`config.mk`:
```
export PLATFORM = asap7
export DESIGN_NAME = beat_window_buffer
export DESIGN_NICKNAME = d
export VERILOG_FILES = /design/src/rtl/beat_window_buffer.sv
export SDC_FILE = /design/constraint.sdc
export NUM_CORES = 1
export LEC_CHECK = 0
export ABC_AREA = 1
export BUFFER_PORTS_ARGS = -buffer_cell BUFx4_ASAP7_75t_R
export CAP_MARGIN = 5
export CORE_MARGIN = 2
export CORE_UTILIZATION = 30
export CORNER = WC
export DETAILED_ROUTE_END_ITERATION = 8
export PLACE_DENSITY_LB_ADDON = 0.12
export SETUP_SLACK_MARGIN = 30.0
export SLEW_MARGIN = 20
export SYNTH_ARGS = -nofsm -noshare
export SYNTH_HDL_FRONTEND = slang
export SYNTH_SLANG_ARGS = --single-unit
```
`constraint.sdc`:
```
# times in ps, capacitances in fF
create_clock -name clk -period 520 [get_ports clk]
set_input_delay 26 -clock clk [delete_from_list [all_inputs] [get_ports clk]]
set_output_delay 26 -clock clk [all_outputs]
set_load 1 [all_outputs]
```
`src/rtl/beat_window_buffer.sv`:
```
// Header window for the packet parser: captures the first DEPTH beats of each
// AXI-Stream packet. Optional macro BEAT_WINDOW_ZERO_FILL_EN clears unused slots.
package pp_package;
  localparam int TDATA_WIDTH = 32;
endpackage

module beat_window_buffer #(
  parameter int DATA_W = pp_package::TDATA_WIDTH,
  parameter int DEPTH  = 4,
  parameter int CNT_W  = $clog2(DEPTH + 1)
) (
  input  logic                    clk,
  input  logic                    rst,
  input  logic [DATA_W-1:0]       s_tdata,
  input  logic                    s_tvalid,
  input  logic                    s_tlast,
  output logic                    s_tready,
  output logic [DATA_W*DEPTH-1:0] hdr_data,
  output logic [CNT_W-1:0]        hdr_beats,
  output logic                    hdr_short,
  output logic                    hdr_valid,
  input  logic                    hdr_ready
);

  typedef enum logic [1:0] {FILL, HOLD, SKIP} state_t;

  localparam logic [CNT_W-1:0] DEPTH_C = CNT_W'(DEPTH);

  state_t             state;
  logic [CNT_W-1:0]   cnt;
  logic [CNT_W-1:0]   cnt_inc;
  logic               pkt_done;
  logic               accept;
  logic [DATA_W-1:0]  slot [DEPTH];

  // The window is closed to new beats only while it is being offered downstream.
  assign s_tready = !rst && (state != HOLD);
  assign accept   = s_tvalid && s_tready;
  assign cnt_inc  = cnt + 1'b1;

  for (genvar g = 0; g < DEPTH; g++) begin : g_pack
    assign hdr_data[g*DATA_W +: DATA_W] = slot[g];
  end

  // NOTE: every register here uses <= so all next-state terms see pre-edge values.
  always_ff @(posedge clk) begin
    if (rst) begin
      state     <= FILL;
      cnt       <= '0;
      pkt_done  <= 1'b0;
      hdr_valid <= 1'b0;
      hdr_short <= 1'b0;
      hdr_beats <= '0;
      // NOTE: the slot array is reset on purpose: hdr_data has a defined reset value.
      for (int k = 0; k < DEPTH; k++) slot[k] <= '0;
    end else begin
      case (state)
        FILL: begin
          if (accept) begin
            for (int k = 0; k < DEPTH; k++) begin
              if (CNT_W'(k) == cnt) slot[k] <= s_tdata;
`ifdef BEAT_WINDOW_ZERO_FILL_EN
              else if (s_tlast && CNT_W'(k) > cnt) slot[k] <= '0;
`endif
            end
            cnt <= cnt_inc;
            if (s_tlast || cnt_inc == DEPTH_C) begin
              state     <= HOLD;
              hdr_valid <= 1'b1;
              pkt_done  <= s_tlast;
              hdr_beats <= cnt_inc;
              hdr_short <= s_tlast && (cnt_inc < DEPTH_C);
            end
          end
        end
        HOLD: begin
          if (hdr_ready) begin
            hdr_valid <= 1'b0;
            cnt       <= '0;
            // A packet that already ended needs no tail discard.
            state     <= pkt_done ? FILL : SKIP;
          end
        end
        SKIP: begin
          if (accept && s_tlast) state <= FILL;
        end
        default: state <= FILL;
      endcase
    end
  end

endmodule

```
==> flow_summary.json, run 1 <==
{
  "status": "finished, final reports clean",
  "viasPerCell": 6.158,
  "cts_buffer_depth": 2,
  "clock_latency_ps": 124,
  "grt_pass1_wl_um": 3708,
  "postCtsSetupBuffers": 0,
  "synth_top_area_share": 0.4295,
  "synthTopCellsByCount": "173 x INVx1, 139 x DFFHQNx1, 103 x OAI21x1, 102 x NAND3x1, 32 x OAI22x1",
  "worst_slew_pin_slew_ps": 242.1,
  "fmax_mhz": 2066,
  "die-area_um2": 472.4,
  "rows": 65,
  "rr_worst_depth": 6,
  "die_w_um": 21.74,
  "endpoint_kind": "register",
  "hold_viol": 0,
  "internal_power_mw": 0.4458,
  "nNetsFinal": 927,
  "drc": 0,
  "swShare": 0.2429,
  "ys_ff_latch": 139,
  "grt_pass1_vias": 6337,
  "clock_skew_ps": 8.351,
  "min_period_ps": 484.0,
  "synthDistinctLibCells": 26,
  "drive_above_1_share": 0.3463,
  "clk_pin_slew_ps": 22,
  "cp-start-kind": "register",
  "antenna_cells": 0,
  "area_growth_pct": 28.23,
  "crit_fanout": 35,
  "grt.total_usage": 0.06272,
  "comb_power_share": 0.122,
  "syn_area_um2": 94.36,
  "yosys.area.top_type": "DFFHQNx1",
  "synth_area_leaders": "DFFHQNx1 43%, NAND3x1 17%, OAI21x1 13%",
  "min_path_cells": 5,
  "fin_setup_tns_ps": 0,
  "cts.htree.levels": 4,
  "r2r_setup_slack_ps": 36,
  "p_switching_mw": 0.1437,
  "synth_ff_type": "DFFHQNx1",
  "syn_inst": 649,
  "drt_iter0_drc": 56,
  "p_seq_frac": 0.445,
  "slew_headroom": 0.2435,
  "dr.pass1.iters": 4,
  "ant_nets": 0,
  "timing.final.crit_share": 0.9307,
  "vias": 6349,
  "start_util": 0.3045,
  "portBuffers": 170,
  "power.density_nw_per_um2": 4887,
  "grt_remaining_overflow": 0,
  "cap_violations": 0,
  "rr_endpoint": "slot[3][28]$_SDFFCE_PN0P_",
  "synth.net_count": 686,
  "cts_root_buffer": "BUFx4",
  "setup_viol_count_final": 0,
  "gp_congestion": 0.5453,
  "wl_per_cell_um": 2.359,
  "hp-start": "s_tlast",
  "reg2reg_from": "state[1]$_SDFFE_PP0P_",
  "synth_warnings": 1,
  "drt_wl_total_um": 2432,
  "worst_ep_arrival_time_ps": 595,
  "grt_max_degree": 36,
  "yosysSeqAreaShare": 0.4295,
  "dp_hpwl_um": 1851,
  "rsz0062_at_grt": "no",
  "leakage_nw": 1828,
  "worstPathRequired_ps": 631,
  "syn_avg_cell_area_um2": 0.1454,
  "io_pins": 171,
  "fin_hold_ws_ps": 9.010,
  "slew_violations": 0,
  "fp.dieH_um": 21.74,
  "clock_sinks": 139,
  "cts_tree": "done",
  "async_flop_share": 0,
  "hold_class": "input port to register",
  "ir_drop_mv": 1.470,
  "clkPwrFrac": 0.433,
  "cts_made_buffers": 17,
  "core_um2": 309.9,
  "yosysMostFrequentCell": "INVx1",
  "critPathKind": "register to register",
  "min_to": "state[1]$_SDFFE_PP0P_"
}
[cell type report]
cell class                 instances  area, um2
clock buffer                      27      5.118
clock inverter                     3     0.2187
fill                            1504      188.9
inverter                         176      7.800
multi-input combinational        292      38.90
sequential                       139      40.53
tap                              130      3.791
timing repair buffer             264      24.64
[through the flow]
step | utilization | setup slack [ps] | std cells | power, mW | cell area [um2]
after detailed placement | 0.3556 | 59.17 | 926 | 0.3377 | 110.2
after global placement | 0.3556 | 71.71 | 926 | 0.3372 | 110.2
final | 0.3904 | 36.04 | 1031 | 0.5913 | 121.0
after CTS | 0.3904 | 50.39 | 1031 | 0.5969 | 121.0
after global routing | 0.3904 | 30.13 | 1031 | 0.6085 | 121.0
after floorplan | - | 148.2 | 649 | 0.3196 | 94.36
[cell usage in the layout, fill, tap and decap left out, types with 2 or more instances in the layout]
| cell | n |
|---|---|
| AOI21x1 | 11 |
| NAND3x1 | 102 |
| BUFx4 | 171 |
| DFFHQNx1 | 139 |
| AND3x1 | 3 |
| INVx1 | 173 |
| OAI22x1 | 32 |
| OAI21x1 | 103 |
| NOR2x1 | 4 |
| BUFx3 | 8 |
| BUFx4f | 3 |
| NOR2x2 | 5 |
| XOR2x2 | 2 |
| INVx3 | 5 |
| OA21x2 | 3 |
| BUFx6f | 2 |
| NAND2x2 | 2 |
| OR2x2 | 2 |
| AO21x1 | 6 |
| BUFx5 | 4 |
| BUFx2 | 82 |
| OR3x1 | 2 |
| BUFx10 | 20 |
| NAND2x1 | 12 |
[worst max-delay path: stages, from the launching register on]
cell	delay, ps
DFFHQNx1	146
INVx4	41
OAI21x1	47
NOR2x2	41
BUFx5	75
NAND3x1	66
OAI21x1	27
[sequential cells by signal, summed over array words and instances, names as in the netlist]
register	cells
cnt	3
hdr_beats	3
hdr_short	1
hdr_valid	1
pkt_done	1
slot	128
state	2
[power groups by stage]
stage	Combinational (mW)	Clock, mW	Sequential, mW
floorplan	0.0487	0	0.271
global placement	0.0657	0	0.272
detailed placement	0.0659	0	0.272
CTS	0.0735	0.260	0.263
global route	0.0764	0.269	0.263
finish	0.0722	0.256	0.263
[cell families (layout without fill, tap and decap cells)]
| kind of cell | count (synthesis) | in the layout | share of synthesized area |
|---|---|---|---|
| AO/OA/AOI/OAI | 158 | 158 | 0.2032 |
| XOR/XNOR | 2 | 2 | 0.003399 |
| AND/OR/NAND/NOR | 132 | 132 | 0.2055 |
| buffers and inverters | 218 | 470 | 0.1584 |
| flip-flops | 139 | 139 | 0.4295 |
[how the worst max path moves through the flow]
stage	slack, ps	cells after the start	startpoint	end
final	36	6	state[1]$_SDFFE_PP0P_	slot[3][28]$_SDFFCE_PN0P_
after global routing	30	6	state[1]$_SDFFE_PP0P_	slot[3][27]$_SDFFCE_PN0P_
after CTS	50	6	state[1]$_SDFFE_PP0P_	slot[3][28]$_SDFFCE_PN0P_
after detailed placement	59	6	state[1]$_SDFFE_PP0P_	slot[3][18]$_SDFFCE_PN0P_
after global placement	72	6	state[1]$_SDFFE_PP0P_	state[1]$_SDFFE_PP0P_
after floorplan	148	6	state[0]$_SDFFE_PP0P_	slot[3][10]$_SDFFCE_PN0P_
[routing by layer]
layer  GRT usage  routed length [um]  vias to the layer above
M1             -                   -                     2520
M2        0.1340                 979                     3424
M3        0.1208                1136                      301
M4       0.03196                 216                      104
M5       0.01969                  99                        0
M6             0                   0                        0
M7             0                   0                        -
[repair_timing]
action / in CTS / in global routing
hold buffers: 75 / 0
hold endpoints to repair: 138 / 0
resized for setup: 0 / 0
(Power assumes the default switching activity.)
==> inputs of run 2 (changes only) <==
Settings changed: ABC_AREA 1 to unset, PLACE_DENSITY set to 0.53, PLACE_DENSITY_LB_ADDON 0.12 to unset.
==> run 2 against run 1 <==
  * Total power is 14% higher
  * Area after synthesis is 4.8% lower
  * Fmax is 14% higher
  * Sequential share of layout area is 0.59 points higher
  * Clock power is 16% higher
  * Largest cell class unchanged
  * Highest routed layer unchanged
==> flow_summary.json, run 2 <==
{
  "status": "finished, final reports clean",
  "fin_ws_ps": 95.14,
  "drc": 0,
  "r2r_setup_slack_ps": 95,
  "grt_pass1_wl_um": 3636,
  "syn_inst": 738,
  "io_pins": 171,
  "synth_top_area_share": 0.4514,
  "ant_nets": 0,
  "async_flop_share": 0,
  "worst_ep_arrival_time_ps": 524,
  "hold_class": "input port to register",
  "core_um2": 293.0,
  "use_m3": 0.1194,
  "clock_sinks": 139,
  "cts_made_buffers": 17,
  "final_cell_mix": "170 x BUFx4, 141 x INVx1, 139 x DFFHQNx1",
  "hold_viol": 0,
  "synthDistinctLibCells": 29,
  "critPathKind": "register to register",
  "wl_per_cell_um": 2.196,
  "cp-start-kind": "register",
  "nNetsFinal": 993,
  "fillers": 1562,
  "crit_fanout": 54,
  "timing.final.crit_share": 0.8170,
  "synthXorXnorAreaFrac": 0.001786,
  "fp.dieH_um": 21.30,
  "hold_buffers": 76,
  "synth_warnings": 1,
  "largest_reg_flops": 128,
  "fmax_mhz": 2354,
  "fin_hold_ws_ps": 7.353,
  "final_common_cell": "BUFx4",
  "reg2reg_from": "state[0]$_SDFFE_PP0P_",
  "area_growth_pct": 32.42,
  "slew_headroom": 0.3516,
  "cts_tree": "done",
  "ys_ff_latch": 139,
  "power.density_nw_per_um2": 5691,
  "crit_path_start": "state[0]$_SDFFE_PP0P_",
  "min_to": "slot[0][6]$_SDFFCE_PN0P_",
  "top_usage_layer": "M2",
  "viasPerCell": 6.225,
  "setup_viol_count_final": 0,
  "yosysSeqAreaShare": 0.4514,
  "clk_pin_slew_ps": 27,
  "grt_util_m2": 0.1430,
  "syn_area_um2": 89.80,
  "yosysMostFrequentCell": "INVx1",
  "postCtsSetupBuffers": 0,
  "slew_violations": 0,
  "min_path_cells": 4,
  "start_util": 0.3065,
  "die_w_um": 21.30,
  "syn_avg_cell_area_um2": 0.1217,
  "cts_buffer_depth": 2,
  "seq_area_um2": 40.53,
  "grt_remaining_overflow": 0,
  "synth_ff_type": "DFFHQNx1",
  "final_cell_area_um2": 118.9,
  "synth_area_leaders": "DFFHQNx1 45%, AND3x1 9.6%, NOR2x1 9.6%",
  "dp_slack_ps": 106.3,
  "grt_pass1_vias": 6334,
  "rsz0062_at_grt": "no",
  "hp-start": "s_tdata[6]",
  "ir_drop_mv": 1.967,
  "grt_max_degree": 55,
  "synth.net_count": 775,
  "synth-adder-area-share": 0,
  "drive_above_1_share": 0.3622,
  "synthTopCellsByCount": "141 x INVx1, 139 x DFFHQNx1, 99 x AND3x1, 99 x NOR2x1, 93 x AO21x1",
  "rr_worst_depth": 6,
  "dpl_cell_area_um2": 106.4,
  "multi_input_area_um2": 37.34,
  "final_core_util": 0.4058,
  "cts_root_buffer": "BUFx4",
  "synth_comb_area_leader": "simple AND/OR/NAND/NOR gates",
  "m4_usage": 0.02878,
  "drt_iter0_drc": 85,
  "antenna_cells": 0,
  "min_period_ps": 424.9,
  "dr.pass1.iters": 3,
  "cts_resized": 0,
  "rr_endpoint": "slot[3][15]$_SDFFCE_PN0P_",
  "placed_cells": 987,
  "clock_latency_ps": 124,
  "endpoint_kind": "register",
  "worstPathRequired_ps": 619,
  "yosys.area.top_type": "DFFHQNx1",
  "vias": 6816,
  "grt.total_usage": 0.06367,
  "leakage_nw": 1854,
  "cap_violations": 0,
  "fin_setup_tns_ps": 0,
  "top_regs": "slot x128, cnt x3, hdr_beats x3",
  "worst_slew_pin_slew_ps": 207.5,
  "synth_compound_area_frac": 0.2041,
  "dp_hpwl_um": 1675,
  "finalPower_mw": 0.6767,
  "gp_congestion": 0.5246,
  "die-area_um2": 453.7,
  "clock_skew_ps": 8.422,
  "portBuffers": 170,
  "instances_no_fill": 1095,
  "yosys.area_share.simple": 0.2099,
  "rows": 63,
  "drt_wl_total_um": 2405,
  "top_register": "slot",
  "cts.htree.levels": 4
}
[run 2: cell count changes after synthesis, moves of 32 or more]
| cell | change |
|---|---|
| AND3x1 | +96 |
| NAND3x1 | -102 |
| OAI22x1 | -32 |
| BUFx2 | +33 |
| OAI21x1 | -70 |
| INVx1 | -32 |
| AO21x1 | +86 |
| NOR2x1 | +95 |
| OA21x2 | +32 |
[run 2: how the worst max path moves through the flow]
stage | to | slack (ps) | cells past startpoint
finish | slot[3][15]$_SDFFCE_PN0P_ | 95 | 6
detailed placement | slot[1][11]$_SDFFCE_PN0P_ | 106 | 6
global placement | slot[3][13]$_SDFFCE_PN0P_ | 108 | 6
global route | slot[3][16]$_SDFFCE_PN0P_ | 83 | 6
floorplan | slot[0][10]$_SDFFCE_PN0P_ | 161 | 6
CTS | slot[1][11]$_SDFFCE_PN0P_ | 105 | 6
[run 2: report_power, final]
part	switching (mW)	total, mW	leakage [nW]	internal, mW
clock network	0.115	0.298	131	0.183
registers	0.00962	0.281	363	0.271
logic	0.0442	0.0979	1360	0.0523
total	0.169	0.677	1850	0.506
[run 2: routing by layer]
layer	wire [um]	up-vias
M1	-	2764
M2	1006	3629
M3	1098	310
M4	201	113
M5	99	0
M6	0	0
M7	0	-
[run 2: area by class of cell]
cell class,count,share of cell area
clock buffer,23,0.04537
clock inverter,9,0.01349
inverter,142,0.05235
multi-input combinational,398,0.3140
sequential,139,0.3409
tap,126,0.03090
timing repair buffer,258,0.2030
[run 2: cell families (layout without fill, tap and decap cells)]
kind of cell | count (synthesis) | after routing
xor+xnor | 1 | 1
buf+inv | 201 | 432
compound gates | 184 | 184
flops | 139 | 139
simple gates | 213 | 213
[run 2: critical path: stages (launching register included)]
cell and delay (ps):
DFFHQNx1 95, AND2x2 44, AND4x1 57, BUFx6f 42
BUFx6f 57, AND3x1 56, AO21x1 25
==> inputs of run 3 (changes only) <==
Settings changed: PLACE_DENSITY 0.53 to 0.55.
Clock period 520 ps to 350 ps, I/O delays scaled along.
==> run 3 against run 2 <==
  * The run now ends with setup timing unresolved
  * Cell count up 7.8%
  * Core utilization up 3.6 points
  * Combinational power rose by 84%
  * Critical endpoint is now slot[3][23]$_SDFFCE_PN0P_
  * Largest power group unchanged
==> flow_summary.json, run 3 (same netlist as run 2, synthesis figures left out) <==
{
  "slew_headroom": 0.6352,
  "grt_remaining_overflow": 0,
  "start_util": 0.3065,
  "wl_per_cell_um": 2.309,
  "cpLargestDelayFamily": "buffers and inverters",
  "routed-wl-m3_um": 1269,
  "setup_viol_count_final": 129,
  "dp_slack_ps": -23.32,
  "grt_pass1_vias": 6815,
  "core_um2": 293.0,
  "clk_pin_slew_ps": 25,
  "r2r_setup_slack_ps": -30,
  "cap_violations": 0,
  "fmax_mhz": 2635,
  "clock_skew_ps": 8.677,
  "dr.pass1.iters": 4,
  "viasPerCell": 6.218,
  "largest_reg_flops": 128,
  "drc": 0,
  "portBuffers": 170,
  "rsz0062_at_grt": "yes",
  "area_growth_pct": 44.16,
  "worst_path_max_delay_cell": "DFFHQNx1",
  "hold_viol": 0,
  "timing.final.crit_share": 1.084,
  "worst_slew_pin_slew_ps": 116.7,
  "final_common_cell": "BUFx4",
  "top_register": "slot",
  "leakage_nw": 2136,
  "die-area_um2": 453.7,
  "rr_endpoint": "slot[3][23]$_SDFFCE_PN0P_",
  "vias": 7337,
  "worstPathRequired_ps": 465,
  "hp-start": "s_tdata[16]",
  "path_buf_inv": 4,
  "critPathKind": "register to register",
  "min_period_ps": 379.6,
  "ant_nets": 0,
  "endpoint_kind": "register",
  "rr_worst_depth": 8,
  "cp-start-kind": "register",
  "drt_wl_total_um": 2725,
  "crit_top_cell": "BUFx6f",
  "cts_root_buffer": "BUFx4",
  "grt.total_usage": 0.07024,
  "cts_made_buffers": 17,
  "min_to": "slot[0][16]$_SDFFCE_PN0P_",
  "cts_tree": "done",
  "grt_max_degree": 66,
  "slew_violations": 0,
  "io_pins": 171,
  "fp.dieH_um": 21.30,
  "reg2reg_from": "state[0]$_SDFFE_PP0P_",
  "cp_cell_sequence": "BUFx3 > AND2x4 > AND4x2 > BUFx6f > BUFx6f > NAND2x2 > BUFx6f > AO21x1",
  "status": "finished, violations left",
  "worst_ep_arrival_time_ps": 495,
  "dpl_cell_area_um2": 109.6,
  "nNetsFinal": 1078,
  "grt_pass1_wl_um": 3993,
  "top_regs": "slot x128, cnt x3, hdr_beats x3",
  "cts_buffer_depth": 2,
  "m4_length_um": 240,
  "min_path_cells": 4,
  "fin_ws_ps": -29.56,
  "power.density_nw_per_um2": 7884,
  "dp_hpwl_um": 1768,
  "violations": "setup timing",
  "clock_latency_ps": 125,
  "clock_sinks": 139,
  "antenna_cells": 0,
  "drt_iter0_drc": 151,
  "drive_above_1_share": 0.4194,
  "rows": 63,
  "slowest_delay_ps": 81,
  "wl_m2_um": 1112,
  "crit_fanout": 11,
  "die_w_um": 21.30,
  "ir_drop_mv": 3.090,
  "final_cell_mix": "172 x BUFx4, 140 x INVx1, 139 x DFFHQNx1",
  "gp_congestion": 0.5296,
  "final_cell_area_um2": 129.5,
  "hold_class": "input port to register",
  "cts.htree.levels": 4
}
==> run 3: routing by layer <==
| metal | global-route usage | up-vias | share of wire |
|---|---|---|---|
| M1 | - | 2934 | - |
| M2 | 0.1568 | 3901 | 0.41 |
| M3 | 0.1361 | 387 | 0.47 |
| M4 | 0.03039 | 115 | 0.088 |
| M5 | 0.01982 | 0 | 0.037 |
| M6 | 0 | 0 | 0 |
| M7 | 0 | - | 0 |
==> run 3: through the flow <==
stage	total power, mW	hold slack, ps	setup TNS, ps	std cells	util
after global placement	0.5721	73.63	-990.1	1016	0.3741
after detailed placement	0.5723	73.51	-1155	1016	0.3741
after global routing	1.049	0.07262	-3934	1180	0.4418
after CTS	1.022	0.07989	-2241	1161	0.4332
final	1.021	6.898	-2657	1180	0.4418
after floorplan	0.5166	34.64	-13.77	738	-
==> run 3: how the worst max path moves through the flow <==
| stage | startpoint | end | depth (start not counted) |
|---|---|---|---|
| finish | state[0]$_SDFFE_PP0P_ | slot[3][23]$_SDFFCE_PN0P_ | 8 |
| CTS | state[0]$_SDFFE_PP0P_ | s_tready | 5 |
| floorplan | state[0]$_SDFFE_PP0P_ | slot[1][21]$_SDFFCE_PN0P_ | 7 |
| detailed placement | cnt[0]$_SDFFE_PP0P_ | slot[0][20]$_SDFFCE_PN0P_ | 5 |
| global route | state[0]$_SDFFE_PP0P_ | s_tready | 5 |
| global placement | cnt[0]$_SDFFE_PP0P_ | slot[0][17]$_SDFFCE_PN0P_ | 5 |
==> run 3: area by class of cell <==
cell class              count  area (um2)
fillers                  1542       163.6
flip-flops and latches    139       40.53
multi-input cells         398       37.72
repair buffers            343       35.18
inverters                 142       6.240
clock buffers              27       5.715
well taps                 126       3.674
clock inverters             5      0.3937
==> run 3: what timing repair did <==
item / in CTS / in global routing
endpoints found under the setup margin: 139 / 139
hold buffers: 91 / 10
hold endpoints to repair: 136 / 10
cloned: 15 / 5
pin swaps: 6 / 43
resized for setup: 65 / 18
setup buffers: 7 / 2
==> run 3: power by group <==
group          internal, mW  leakage [nW]  total, mW  switching (mW)
clock network         0.272           125      0.424           0.152
logic                 0.103          1650      0.180          0.0758
registers             0.402           363      0.417          0.0140
total                 0.777          2140       1.02           0.242
==> run 3: worst reg2reg max path, stage delays in order (launching register included) <==
cell,delay [ps]
DFFHQNx1,81
BUFx3,33
AND2x4,27
AND4x2,64
BUFx6f,38
BUFx6f,27
NAND2x2,21
BUFx6f,38
AO21x1,40
